===== src/rtl/sos_cascade_sched_if.sv =====
// Handshake, config and shared-multiplier bundle for the SOS cascade scheduler.
// Latency: n/a (wiring only).
// Backpressure: in_valid/in_ready on the sample path; the multiplier path has none.
interface sos_cascade_sched_if #(
    parameter int DW = 24,
    parameter int AW = 6
) ();
    logic          in_valid;
    logic          in_ready;
    logic [DW-1:0] in_data;
    logic          out_valid;
    logic [DW-1:0] out_data;
    logic          cfg_we;
    logic [AW-1:0] cfg_addr;
    logic [DW-1:0] cfg_wdata;
    logic          cfg_err;
    logic          clr_state;
    logic          busy;
    logic [DW-1:0] mul_a;
    logic [DW-1:0] mul_b;
    logic          mul_vin;
    logic [DW-1:0] mul_p;
    logic          mul_vout;

    // master: the environment (sample source, config host, multiplier)
    modport master (
        output in_valid, in_data, cfg_we, cfg_addr, cfg_wdata, clr_state, mul_p, mul_vout,
        input  in_ready, out_valid, out_data, cfg_err, busy, mul_a, mul_b, mul_vin
    );

    modport slave (
        input  in_valid, in_data, cfg_we, cfg_addr, cfg_wdata, clr_state, mul_p, mul_vout,
        output in_ready, out_valid, out_data, cfg_err, busy, mul_a, mul_b, mul_vin
    );
endinterface


===== src/rtl/sos_cascade_sched.sv =====
// Cascade of NUM_SEC biquads time-multiplexed onto one external pipelined multiplier.
// Latency: out_valid NUM_SEC*(L+7)+1 cycles after the accepting edge (L = multiplier latency).
// Backpressure: in_ready low for the whole sample; cfg writes while busy are rejected with cfg_err.
module sos_cascade_sched #(
    parameter int NUM_SEC = 2,
    parameter int DW      = 24,
    parameter int AW      = 6
) (
    input  logic              clk,
    input  logic              rst_n,
    sos_cascade_sched_if.slave bus
);

    localparam int NC  = 5 * NUM_SEC;
    localparam int CW  = $clog2(NC);
    localparam int SW  = (NUM_SEC > 1) ? $clog2(NUM_SEC) : 1;
    localparam int ACW = DW + 3;

    localparam logic signed [ACW-1:0] SAT_MAX = {4'b0000, {(DW-1){1'b1}}};
    localparam logic signed [ACW-1:0] SAT_MIN = {4'b1111, {(DW-1){1'b0}}};

    typedef enum logic [2:0] {IDLE, ISSUE, DRAIN, WB, DONE} state_t;

    state_t                 state;
    logic [SW-1:0]          sec;
    logic [CW-1:0]          cbase;
    logic [2:0]             kis;
    logic [2:0]             rcnt;
    logic signed [DW-1:0]   xcur;
    logic signed [ACW-1:0]  acc;

    logic signed [DW-1:0]   coef [NC];
    logic signed [DW-1:0]   x1   [NUM_SEC];
    logic signed [DW-1:0]   x2   [NUM_SEC];
    logic signed [DW-1:0]   y1   [NUM_SEC];
    logic signed [DW-1:0]   y2   [NUM_SEC];

    logic [CW-1:0]          cidx;
    logic signed [DW-1:0]   op_b;
    logic signed [ACW-1:0]  p_ext;
    logic signed [ACW-1:0]  acc_nxt;
    logic signed [DW-1:0]   y_sat;
    logic                   cfg_bad;
    logic                   last_sec;
    logic                   ret_ok;
    logic                   drained;

    assign cidx     = cbase + CW'(kis);
    assign p_ext    = {{3{bus.mul_p[DW-1]}}, bus.mul_p};
    // feed-forward taps add, feedback taps subtract; the return count picks which
    assign acc_nxt  = (rcnt < 3'd3) ? (acc + p_ext) : (acc - p_ext);
    assign cfg_bad  = (bus.cfg_addr >= AW'(NC));
    assign last_sec = (sec == SW'(NUM_SEC - 1));
    assign ret_ok   = bus.mul_vout && ((state == ISSUE) || (state == DRAIN));
    assign drained  = (rcnt == 3'd5) || (bus.mul_vout && (rcnt == 3'd4));

    always_comb begin
        op_b = xcur;
        case (kis)
            3'd0:    op_b = xcur;
            3'd1:    op_b = x1[sec];
            3'd2:    op_b = x2[sec];
            3'd3:    op_b = y1[sec];
            default: op_b = y2[sec];
        endcase
    end

    always_comb begin
        y_sat = acc[DW-1:0];
        if (acc > SAT_MAX) begin
            y_sat = {1'b0, {(DW-1){1'b1}}};
        end else if (acc < SAT_MIN) begin
            y_sat = {1'b1, {(DW-1){1'b0}}};
        end
    end

    always_ff @(posedge clk or negedge rst_n) begin
        if (!rst_n) begin
            state         <= IDLE;
            sec           <= '0;
            cbase         <= '0;
            kis           <= '0;
            rcnt          <= '0;
            xcur          <= '0;
            acc           <= '0;
            bus.in_ready  <= 1'b0;
            bus.busy      <= 1'b0;
            bus.out_valid <= 1'b0;
            bus.out_data  <= '0;
            bus.cfg_err   <= 1'b0;
            bus.mul_vin   <= 1'b0;
            bus.mul_a     <= '0;
            bus.mul_b     <= '0;
            for (int i = 0; i < NC; i++) begin
                coef[i] <= '0;
            end
            for (int s = 0; s < NUM_SEC; s++) begin
                x1[s] <= '0;
                x2[s] <= '0;
                y1[s] <= '0;
                y2[s] <= '0;
            end
        end else begin
            bus.out_valid <= 1'b0;
            bus.cfg_err   <= 1'b0;

            if (bus.cfg_we) begin
                if ((state != IDLE) || cfg_bad) begin
                    bus.cfg_err <= 1'b1;
                end else begin
                    coef[bus.cfg_addr[CW-1:0]] <= bus.cfg_wdata;
                end
            end

            // products may land while the tail of ISSUE is still running
            if (ret_ok) begin
                acc  <= acc_nxt;
                rcnt <= rcnt + 3'd1;
            end

            case (state)
                IDLE: begin
                    bus.in_ready <= 1'b1;
                    bus.busy     <= 1'b0;
                    bus.mul_vin  <= 1'b0;
                    if (bus.clr_state) begin
                        for (int s = 0; s < NUM_SEC; s++) begin
                            x1[s] <= '0;
                            x2[s] <= '0;
                            y1[s] <= '0;
                            y2[s] <= '0;
                        end
                    end
                    if (bus.in_valid) begin
                        xcur         <= bus.in_data;
                        sec          <= '0;
                        cbase        <= '0;
                        kis          <= '0;
                        state        <= ISSUE;
                        bus.in_ready <= 1'b0;
                        bus.busy     <= 1'b1;
                    end
                end

                ISSUE: begin
                    bus.mul_vin <= 1'b1;
                    bus.mul_a   <= coef[cidx];
                    bus.mul_b   <= op_b;
                    kis         <= kis + 3'd1;
                    if (kis == 3'd4) begin
                        state <= DRAIN;
                    end
                end

                DRAIN: begin
                    bus.mul_vin <= 1'b0;
                    if (drained) begin
                        state <= WB;
                    end
                end

                WB: begin
                    acc     <= '0;
                    rcnt    <= '0;
                    kis     <= '0;
                    x2[sec] <= x1[sec];
                    x1[sec] <= xcur;
                    y2[sec] <= y1[sec];
                    y1[sec] <= y_sat;
                    xcur    <= y_sat;
                    if (last_sec) begin
                        state <= DONE;
                    end else begin
                        sec   <= sec + SW'(1);
                        cbase <= cbase + CW'(5);
                        state <= ISSUE;
                    end
                end

                DONE: begin
                    bus.out_valid <= 1'b1;
                    bus.out_data  <= xcur;
                    bus.in_ready  <= 1'b1;
                    bus.busy      <= 1'b0;
                    state         <= IDLE;
                end

                default: begin
                    state <= IDLE;
                end
            endcase
        end
    end

endmodule


===== src/flat_wrapper.sv =====
// flat-port wrapper written by rule: the top's interface ports become plain ports
module sos_cascade_sched_flat 
#(
    parameter int NUM_SEC = 2,
    parameter int DW      = 24,
    parameter int AW      = 6
)
  (clk, rst_n, bus_in_valid, bus_in_data, bus_cfg_we, bus_cfg_addr, bus_cfg_wdata, bus_clr_state, bus_mul_p, bus_mul_vout, bus_in_ready, bus_out_valid, bus_out_data, bus_cfg_err, bus_busy, bus_mul_a, bus_mul_b, bus_mul_vin);
  sos_cascade_sched_if #(.DW(DW), .AW(AW)) bus_i ();
  input  logic clk;
  input  logic rst_n;
  input wire logic [$bits(bus_i.in_valid)-1:0] bus_in_valid;
  input wire logic [$bits(bus_i.in_data)-1:0] bus_in_data;
  input wire logic [$bits(bus_i.cfg_we)-1:0] bus_cfg_we;
  input wire logic [$bits(bus_i.cfg_addr)-1:0] bus_cfg_addr;
  input wire logic [$bits(bus_i.cfg_wdata)-1:0] bus_cfg_wdata;
  input wire logic [$bits(bus_i.clr_state)-1:0] bus_clr_state;
  input wire logic [$bits(bus_i.mul_p)-1:0] bus_mul_p;
  input wire logic [$bits(bus_i.mul_vout)-1:0] bus_mul_vout;
  output wire logic [$bits(bus_i.in_ready)-1:0] bus_in_ready;
  output wire logic [$bits(bus_i.out_valid)-1:0] bus_out_valid;
  output wire logic [$bits(bus_i.out_data)-1:0] bus_out_data;
  output wire logic [$bits(bus_i.cfg_err)-1:0] bus_cfg_err;
  output wire logic [$bits(bus_i.busy)-1:0] bus_busy;
  output wire logic [$bits(bus_i.mul_a)-1:0] bus_mul_a;
  output wire logic [$bits(bus_i.mul_b)-1:0] bus_mul_b;
  output wire logic [$bits(bus_i.mul_vin)-1:0] bus_mul_vin;
  assign bus_i.in_valid = bus_in_valid;
  assign bus_i.in_data = bus_in_data;
  assign bus_i.cfg_we = bus_cfg_we;
  assign bus_i.cfg_addr = bus_cfg_addr;
  assign bus_i.cfg_wdata = bus_cfg_wdata;
  assign bus_i.clr_state = bus_clr_state;
  assign bus_i.mul_p = bus_mul_p;
  assign bus_i.mul_vout = bus_mul_vout;
  assign bus_in_ready = bus_i.in_ready;
  assign bus_out_valid = bus_i.out_valid;
  assign bus_out_data = bus_i.out_data;
  assign bus_cfg_err = bus_i.cfg_err;
  assign bus_busy = bus_i.busy;
  assign bus_mul_a = bus_i.mul_a;
  assign bus_mul_b = bus_i.mul_b;
  assign bus_mul_vin = bus_i.mul_vin;
  sos_cascade_sched #(.NUM_SEC(NUM_SEC), .DW(DW), .AW(AW)) u_core (.clk(clk), .rst_n(rst_n), .bus(bus_i));
endmodule

===== config.mk =====
export PLATFORM = ihp-sg13g2
export DESIGN_NAME = sos_cascade_sched_flat
export DESIGN_NICKNAME = d
export VERILOG_FILES = /design/src/rtl/sos_cascade_sched_if.sv /design/src/rtl/sos_cascade_sched.sv /design/src/flat_wrapper.sv
export SDC_FILE = /design/constraint.sdc
export NUM_CORES = 1
export LEC_CHECK = 0
export BUFFER_PORTS_ARGS = -buffer_cell sg13g2_buf_2
export CAP_MARGIN = 20
export CORE_AREA = 25 25 350 353
export DETAILED_ROUTE_END_ITERATION = 12
export DIE_AREA = 0 0 375 378
export GPL_ROUTABILITY_DRIVEN = 0
export GPL_TIMING_DRIVEN = 0
export HOLD_SLACK_MARGIN = 0.12
export MAX_ROUTING_LAYER = Metal4
export PLACE_DENSITY_LB_ADDON = 0.12
export SLEW_MARGIN = 30
export SYNTH_ARGS = -nofsm -noshare
export SYNTH_HDL_FRONTEND = slang
export SYNTH_SLANG_ARGS = --single-unit

===== constraint.sdc =====
create_clock -name clk -period 3.68 [get_ports clk]
set_clock_uncertainty 0.05 [all_clocks]
set_input_delay 0.736 -clock clk [delete_from_list [all_inputs] [get_ports clk]]
set_output_delay 0.736 -clock clk [all_outputs]
set_load 0.01 [all_outputs]

==> results of run 1 <==
[cell usage after synthesis (all sizes together)]
library cell / n
and3: 11
a21oi: 124
buf: 300
nand3b: 9
nor2: 93
xnor2: 41
nor4: 17
and2: 44
mux4: 48
xor2: 22
nand3: 50
nand4: 6
or4: 4
mux2: 337
nand2b: 53
a221oi: 74
o21ai: 259
nor3: 74
a21o: 12
and4: 1
nor2b: 17
or2: 13
a22oi: 198
inv: 219
nand2: 169
or3: 8
dfrbpq: 574
[per-stage QoR]
step                setup WS [ps]  cell area (µm²)  setup TNS, ps  cells  hold slack (ps)
floorplan                   384.3            52320              0   2777            223.2
global placement            -4522            53380       -2297040   2894            223.0
detailed placement         -388.3            55640          -1609   3206            224.9
CTS                         45.18            60070              0   3305            234.9
global route                8.674            60140              0   3310            239.8
finish                      202.3            60140              0   3310            233.3
[path summary, 6_finish.rpt]
path / from / slack [ps] / cells after the start / endpoint
min: u_core.bus.mul_b[9] / 230 / 2 / u_core.bus.mul_b[9]
min reg2reg: u_core.bus.mul_b[9] / 230 / 2 / u_core.bus.mul_b[9]
max: bus_mul_p[1] / 200 / 24 / u_core.acc[24]
max in group asynchronous: rst_n / 1650 / 6 / u_core.y1[32]
min in group asynchronous: rst_n / 1140 / 3 / u_core.acc[6]
max reg2reg: u_core.rcnt[0] / 340 / 23 / u_core.acc[24]
[state kept, by name, summed over array words and instances, names as in the netlist]
name and cells:
u_core.coef 240, u_core.y1 48, u_core.bus.mul_vin 1, u_core.bus.mul_a 24, u_core.bus.in_ready 1, u_core.bus.out_valid 1
u_core.bus.busy 1, u_core.bus.mul_b 24, u_core.xcur 24, u_core.state 3, u_core.x2 48, u_core.bus.cfg_err 1
u_core.rcnt 3, u_core.cbase 4, u_core.acc 27, u_core.kis 3, u_core.y2 48, u_core.x1 48
u_core.bus.out_data 24, u_core.last_sec 1
[timing repair]
| action | in CTS | in global routing |
|---|---|---|
| endpoints found under the setup margin | 3 | 5 |
| pin swaps | 1 | 6 |
| setup buffers | 1 | 5 |
| resized for setup | 2 | 12 |
[worst max-delay path, stage by stage]
cell and delay (ps):
buf_4 70, buf_2 130, nor4_2 200, buf_8 120
buf_2 130, nand4_1 130, buf_4 130, or4_1 160
buf_1 140, and3_1 120, o21ai_1 90, a22oi_1 90
o21ai_1 70, nand3_1 110, a21o_2 160, or2_1 100
o21ai_1 110, a21oi_2 100, o21ai_1 120, a21oi_1 90
o21ai_1 160, a21oi_1 130, mux2_1 150, a21o_1 100
[cell families after synthesis]
group,share of synthesized area [%]
compound gates,13.12
xor+xnor,1.748
buf+inv,6.792
flops,53.76
mux,15.19
simple gates,9.400
[cell type report]
class,instances,share of cell area (%)
Sequential cell,574,46.76
Clock buffer,97,7.316
Timing Repair Buffer,435,5.632
Clock inverter,1,0.01207
Buffer,300,3.925
Multi-Input combinational cell,1684,34.38
Inverter,219,1.982
[report_power, final]
| part | internal [mW] | total (mW) | switching, mW |
|---|---|---|---|
| logic | 3.28 | 7.81 | 4.54 |
| clock network | 3.83 | 5.77 | 1.94 |
| registers | 10.1 | 10.7 | 0.531 |
| total | 17.2 | 24.2 | 7.01 |
[per-layer routing]
metal	global-route usage, %	vias up	wire length, µm
Metal1	-	11339	-
Metal2	28.22	11401	64960
Metal3	18.80	826	58350
Metal4	0.6601	0	6463
Metal5	-	-	0
==> out/results.ini, run 1 <==
[run_status]
outcome=finished with violations
violations=fanout limit

[power_and_ir_drop]
power_mw=24.25
peakVddDrop_v=0.006299
powerDensity_nw_per_um2=403.2
p_leak_nw=3235

[cts]
htree_levels=4
root_buffer=buf_16
cts_tree=done
clkTransAtPathRegs_ps=30
numCtsBuffers=89
clock_sinks=574
hold_buffers=0
clockBufferDepth=3
clkLatencyLatePin_ps=340

[sta]
fmax_mhz=287.5
max-slew-margin-rel_pct=64.99
worst_slew_pin_slew_ps=877.9
fin_crit_ps=3478
setup_viol=0
hold_violations=0
rsz0062_at_grt=false
period_share_pct=94.50
slew_violations=0
drv_fanout=1

[grt]
grt_first_pass_wirelength_um=190200
antenna_found_initial=0
grt_overflow=0
gr-usage-all-layers_pct=16.12
grt_max_degree=17
grt_pass1_vias=24264

[cells_and_area]
area_growth_pct=14.96
antennaDiodeCount=0
final_common_cell=buf_1
multiInputGateArea_um2=20680
drive_above_1_share_pct=8.157
num-fill-cells=5388
final-seq-area_um2=28120
layout.nets=3387
final_cell_mix=buf_1, dfrbpq_1, mux2_1, o21ai_1, inv_1
final_util_pct=57.02

[detailed_routing]
wl_per_cell_um=39.21
viasPerCell=7.120
postRouteWirelength_um=129800
ant_nets=0
drtIter0Drc=1576
vias=23566
firstDrtPassIters=5
route.detailed.drc=0

[run]
max_cap_violations=0

[critical_path]
path_max_fanout=8
path_class=in2reg
worstPathArrival_ps=3650
worstSetupEndpointType=flip-flop
required_ps=3850
critPathLaunchType=input pin

[yosys]
syn_area_um2=52320
ys_ff_latch=574
syn-num-nets=2861
ys_types=36
synth_top_area_cell=dfrbpq_1
seq_area_frac_synth_pct=53.76
netlist_top_cells_area=dfrbpq_1, mux2_1, o21ai_1, a22oi_1, buf_1
synth_area_per_cell_um2=18.84
ys_warn_count=1
synth_top_area_share_pct=53.76
syn_inst=2777

[place]
hpwl_um=101900
io_buffers=117

[worst_hold_path]
hold_path.class=reg2reg

[die]
die_height_um=378
start_util_pct=49.60
fp.coreArea_um2=105500
die_area_um2=141800
row_count=86
n_tap_cell=0
dieWidth_um=375
io_pins=161

Note: power is estimated with default switching activity, not from simulation.
==> inputs of run 2 (changes only) <==
Settings changed: PLACE_DENSITY set to 0.76, PLACE_DENSITY_LB_ADDON 0.12 to not set.
==> run 2 against run 1 <==
  * The run still ends with fanout limit unresolved
  * Sequential cell count unchanged
  * Die area unchanged
  * Fmax down 0.58%
  * Worst setup slack worse by 20 ps
  * Hold slack worse by 1.4 ps
  * Total power down 0.21%
  * Critical path depth unchanged
  * Clock power about the same
  * Largest power group unchanged
==> out/results.ini, run 2 (synthesized netlist as in run 1, its figures left out) <==
[cells_and_area]
antennaDiodeCount=0  ; unchanged
fin_cells=3314  ; +0.12%
final_util_pct=57.04  ; about the same
num-fill-cells=5166  ; -4.1%
drive_above_1_share_pct=8.087  ; -0.070 points
area_growth_pct=15.01  ; about the same
layout.nets=3391  ; +0.12%
multiInputGateArea_um2=20680  ; about the same
final-seq-area_um2=28120  ; unchanged
largest_reg_flops=240  ; unchanged
final_common_cell=buf_1
final_cell_mix=buf_1, dfrbpq_1, mux2_1, o21ai_1, inv_1
largest_register=u_core.coef
final_cell_area_um2=60170  ; about the same

[place]
place_area_um2=55660  ; about the same
io_buffers=117  ; unchanged
dp_cells=3208  ; +0.062%
hpwl_um=98050  ; -3.8%
place_ws_ps=-362.1  ; +26.20 ps

[detailed_routing]
drtIter0Drc=1672  ; +6.1%
viasPerCell=7.177  ; +0.80%
wl_per_cell_um=38.08  ; -2.9%
postRouteWirelength_um=126200  ; -2.8%
wl_metal3_um=58620  ; +0.45%
ant_nets=0  ; unchanged
vias=23784  ; +0.93%
route.metal4.wl_um=9027  ; +40%
route.detailed.drc=0  ; unchanged
firstDrtPassIters=5  ; unchanged
wl_metal2_um=58560  ; -9.8%

[sta]
setup_viol=0  ; unchanged
period_share_pct=95.06  ; +0.55 points
slew_violations=0  ; unchanged
worst_slew_pin_slew_ps=878.1  ; +0.2266 ps
setup_tns_ps=0  ; unchanged
drv_fanout=1  ; unchanged
max-slew-margin-rel_pct=64.98  ; about the same
hold_violations=0  ; unchanged
hold_ws_ps=231.9  ; -1.448 ps
fin_crit_ps=3498  ; +20.34 ps
rsz0062_at_grt=true
finalWorstSetupSlack_ps=181.9  ; -20.34 ps
fmax_mhz=285.9  ; -0.58%

[power_and_ir_drop]
power_mw=24.20  ; -0.21%
p_leak_nw=3271  ; +1.1%
peakVddDrop_v=0.006107  ; -3.1%
powerDensity_nw_per_um2=402.1  ; -0.26%

[grt]
gr-usage-all-layers_pct=15.62  ; -0.50 points
grt_max_degree=17  ; unchanged
grt_overflow=0  ; unchanged
grt_pass1_vias=24130  ; -0.55%
grt_first_pass_wirelength_um=185600  ; -2.4%
antenna_found_initial=0  ; unchanged

[cts]
htree_levels=4  ; unchanged
clockBufferDepth=3  ; unchanged
clkLatencyLatePin_ps=340  ; about the same
clkTransAtPathRegs_ps=30  ; about the same
cts_tree=done
hold_buffers=0  ; unchanged
clock_sinks=574  ; unchanged
root_buffer=buf_16
numCtsBuffers=89  ; unchanged

[critical_path]
path_cells=buf_4 > buf_2 > nor4_2 > buf_8 > buf_2 > nand4_1 > buf_4 > nor4_2 > buf_2 > nand2b_2 > nand2_1 > xor2_1 > o21ai_1 > nand3_1 > a21o_2 > or2_1 > o21ai_1 > a21oi_2 > o21ai_1 > a21oi_1 > o21ai_1 > a21oi_1 > mux2_1 > a21o_1
worstPathArrival_ps=3660  ; about the same
critPathBufInv=6  ; unchanged
required_ps=3840  ; about the same
critPathMaxStageDelay_ps=210  ; about the same
critPathLaunchType=input pin
path_max_fanout=8  ; unchanged
path_common_cell=o21ai_1
crit_family=compound AO/OA/AOI/OAI gates
worstSetupEndpointType=flip-flop
path_class=in2reg
cp_slowest_cell=nor4_2

[worst_hold_path]
hold_path.class=reg2reg

[die]
n_tap_cell=0  ; unchanged
dieWidth_um=375  ; unchanged
start_util_pct=49.60  ; unchanged
die_height_um=378  ; unchanged
row_count=86  ; unchanged
die_area_um2=141800  ; unchanged
fp.coreArea_um2=105500  ; unchanged
io_pins=161  ; unchanged

[run_status]
violations=fanout limit
outcome=finished with violations

[run]
max_cap_violations=0  ; unchanged

## run 2: cell count changes in the layout (fill, tap and decap cells not counted)
| cell | change |
|---|---|
| buf_2 | -3 |
| a21oi_2 | +1 |
| buf_1 | +7 |
| a21oi_1 | -1 |
## run 2: final timing paths
kind	start	to	slack [ps]	cells past startpoint
worst max-delay path	bus_mul_p[0]	u_core.acc[24]	180	24
worst min-delay path	u_core.bus.mul_b[0]	u_core.bus.mul_b[0]	230	2
worst max register to register	u_core.rcnt[0]	u_core.acc[24]	310	23
worst min register to register	u_core.bus.mul_b[0]	u_core.bus.mul_b[0]	230	2
max in group asynchronous	rst_n	u_core.bus.mul_vin	1520	7
min in group asynchronous	rst_n	u_core.acc[21]	1060	3
## run 2: tightest hold or removal path: cells and delay by family (launching register included)
| family | cells | cell delay [ps] |
|---|---|---|
| compound gates | 1 | 40 |
| simple gates | 1 | 40 |
| flops | 1 | 170 |
## run 2: final cells by class
class	instances	area share, %
Timing Repair Buffer	439	5.669
Sequential cell	574	46.73
Clock buffer	97	7.312
Buffer	300	3.923
Multi-Input combinational cell	1684	34.37
Inverter	219	1.981
Clock inverter	1	0.01206
## run 2: metal layers
layer / part of all wire, % / track usage (%)
Metal3: 46 / 18.73
Metal2: 46 / 26.12
Metal5: 0 / -
Metal4: 7.2 / 1.202
## run 2: timing repair
action                     in CTS  in global routing
setup buffers                   0                  8
setup endpoints to repair       0                  6
gates resized for setup         0                 11
## run 2: power by group
group          internal [mW]  total, mW  switching (mW)
sequential              10.1       10.7           0.534
combinational           3.27       7.78            4.51
clock                   3.83       5.74            1.92
==> inputs of run 3 (changes only) <==
==> constraint.sdc (replaced) <==
create_clock -name clk -period 3.55 [get_ports clk]
set_clock_uncertainty 0.05 [all_clocks]
set_input_delay 0.1775 -clock clk [delete_from_list [all_inputs] [get_ports clk]]
set_output_delay 0.1775 -clock clk [all_outputs]
set_load 0.01 [all_outputs]
==> run 3 against run 2 <==
  * Largest power group unchanged
  * Largest cell class unchanged
  * Sequential cell count unchanged
  * Combinational power up 4.5%
  * Non-clock buffer count up 53
  * The flow still finishes with violations (fanout limit)
==> out/results.ini, run 3 (synthesized netlist as in run 1, its figures left out) <==
[critical_path]
path_class=in2reg
r2r_start=u_core.rcnt[0]
worst_r2r_path_depth=23  ; unchanged
required_ps=3700  ; -140 ps
worstSetupEndpointType=flip-flop
critPathLaunchType=input pin
crit_end=u_core.acc[23]
reg2reg_slack_ps=250  ; -60 ps
startpoint=bus_mul_p[0]
worstPathArrival_ps=3530  ; -130 ps
path_max_fanout=8  ; unchanged
r2r-end=u_core.acc[24]

[cts]
clock_sinks=574  ; unchanged
root_buffer=buf_16
clkTransAtPathRegs_ps=30  ; about the same
clockBufferDepth=3  ; unchanged
clkLatencyLatePin_ps=340  ; about the same
htree_levels=4  ; unchanged
cts_tree=done
numCtsBuffers=89  ; unchanged

[detailed_routing]
ant_nets=0  ; unchanged
postRouteWirelength_um=127300  ; +0.86%
route.detailed.drc=0  ; unchanged
firstDrtPassIters=6  ; +1
viasPerCell=7.185  ; +0.11%
wl_per_cell_um=37.80  ; -0.73%
drtIter0Drc=1686  ; +0.84%
vias=24191  ; +1.7%

[grt]
grt_pass1_vias=24403  ; +1.1%
grt_overflow=0  ; unchanged
use_metal2_pct=26.57  ; +0.45 points
antenna_found_initial=0  ; unchanged
grt_max_degree=17  ; unchanged
grt_first_pass_wirelength_um=187600  ; +1.1%
top_usage_layer=Metal2
gr-usage-all-layers_pct=15.76  ; +0.14 points
use_metal3_pct=18.76  ; +0.028 points
use_metal4_pct=1.181  ; -0.021 points

[die]
die_height_um=378  ; unchanged
n_tap_cell=0  ; unchanged
fp.coreArea_um2=105500  ; unchanged
row_count=86  ; unchanged
dieWidth_um=375  ; unchanged
io_pins=161  ; unchanged
start_util_pct=49.60  ; unchanged
die_area_um2=141800  ; unchanged

[worst_hold_path]
hold_path.class=in2reg

[cells_and_area]
antennaDiodeCount=0  ; unchanged
final_cell_area_um2=61050  ; +1.5%
drive_above_1_share_pct=7.960  ; -0.13 points
area_growth_pct=16.69
final_util_pct=57.87  ; +0.83 points
final-seq-area_um2=28120  ; unchanged
multiInputGateArea_um2=20670  ; about the same
largest_reg_flops=240  ; unchanged
num-fill-cells=5078  ; -1.7%
final_cell_mix=buf_1, dfrbpq_1, mux2_1, o21ai_1, inv_1
largest_register=u_core.coef
layout.nets=3444  ; +1.6%
final_common_cell=buf_1

[run]
max_cap_violations=0  ; unchanged

[sta]
fin_crit_ps=3382
fmax_mhz=295.7
slew_violations=0  ; unchanged
period_share_pct=95.27
worst_slew_pin_slew_ps=892.3  ; +14.21 ps
hold_violations=0  ; unchanged
hold_ws_ps=165.7  ; -66.20 ps
setup_viol=0  ; unchanged
drv_fanout=1  ; unchanged
max-slew-margin-rel_pct=64.41  ; -0.57 points

[place]
hpwl_um=98050  ; unchanged
place_area_um2=55660  ; unchanged
io_buffers=117  ; unchanged

[run_status]
outcome=finished with violations
violations=fanout limit

[power_and_ir_drop]
p_leak_nw=3243  ; -0.84%
peakVddDrop_v=0.006424  ; +5.2%
powerDensity_nw_per_um2=412.1  ; +2.5%

==> run 3: cell types whose count changed in the layout (fill, tap and decap cells not counted), sizes merged <==
cell         delta
buf             -1
dlygate4sd3    +54
==> run 3: layer usage <==
layer   wire, µm  part of all wire [%]
Metal3     58680                    46
Metal4      9430                   7.4
Metal2     59170                    46
Metal5         0                     0
==> run 3: where the power goes <==
group / internal [mW] / switching (mW) / total, mW
sequential: 10.5 / 0.559 / 11.1
combinational: 3.44 / 4.69 / 8.13
clock: 3.97 / 1.99 / 5.96
total: 17.9 / 7.24 / 25.2
==> run 3: worst min path at each step <==
| stage | slack, ps | from | end | cells past startpoint |
|---|---|---|---|---|
| finish | 170 | bus_mul_p[8] | u_core.acc[8] | 4 |
| global route | 160 | bus_mul_p[8] | u_core.acc[8] | 4 |
| CTS | 120 | bus_mul_p[8] | u_core.acc[8] | 4 |
| detailed placement | 220 | u_core.bus.mul_vin | u_core.bus.mul_vin | 2 |
| global placement | 220 | u_core.bus.out_data[22] | u_core.bus.out_data[22] | 2 |
| floorplan | 220 | rst_n | u_core.acc[0] | 0 |
==> run 3: stage by stage <==
stage	setup WS, ps	setup TNS (ps)	std cells	power (mW)
floorplan	812.8	0	2777	16.11
global placement	-4006	-2076120	2894	18.57
detailed placement	-36.36	-36.36	3208	18.95
CTS	25.21	0	3360	24.94
global route	-6.602	-6.602	3367	26.02
finish	167.8	0	3367	25.16
==> run 3: repair_timing <==
item | 4_1_cts | 5_1_grt
setup endpoints to repair | 1 | 5
pin swaps | 0 | 6
hold buffers | 54 | 0
gates resized for setup | 1 | 11
setup buffers | 0 | 7
endpoints found under the hold margin | 86 | 0
==> run 3: worst max-delay path, stage by stage <==
cell	delay, ps
dlygate4sd3_1	370
buf_4	90
buf_2	130
or4_1	230
buf_4	90
buf_1	150
nor3_1	220
o21ai_1	150
and3_1	110
buf_1	90
nor4_1	190
o21ai_1	130
a22oi_1	150
nor4_2	90
o21ai_1	100
buf_1	130
a221oi_1	60
nor3_1	210
a21o_1	140
a21oi_1	70
or2_1	120
xor2_1	110
o21ai_1	100
nand2_1	70
o21ai_1	40
==> run 3: cell type report <==
class	instances	share of cell area (%)
multi-input cells	1684	33.87
repair buffers	492	7.032
inverters	219	1.953
clock inverters	1	0.01189
clock buffers	97	7.208
flip-flops and latches	574	46.06
plain buffers	300	3.867
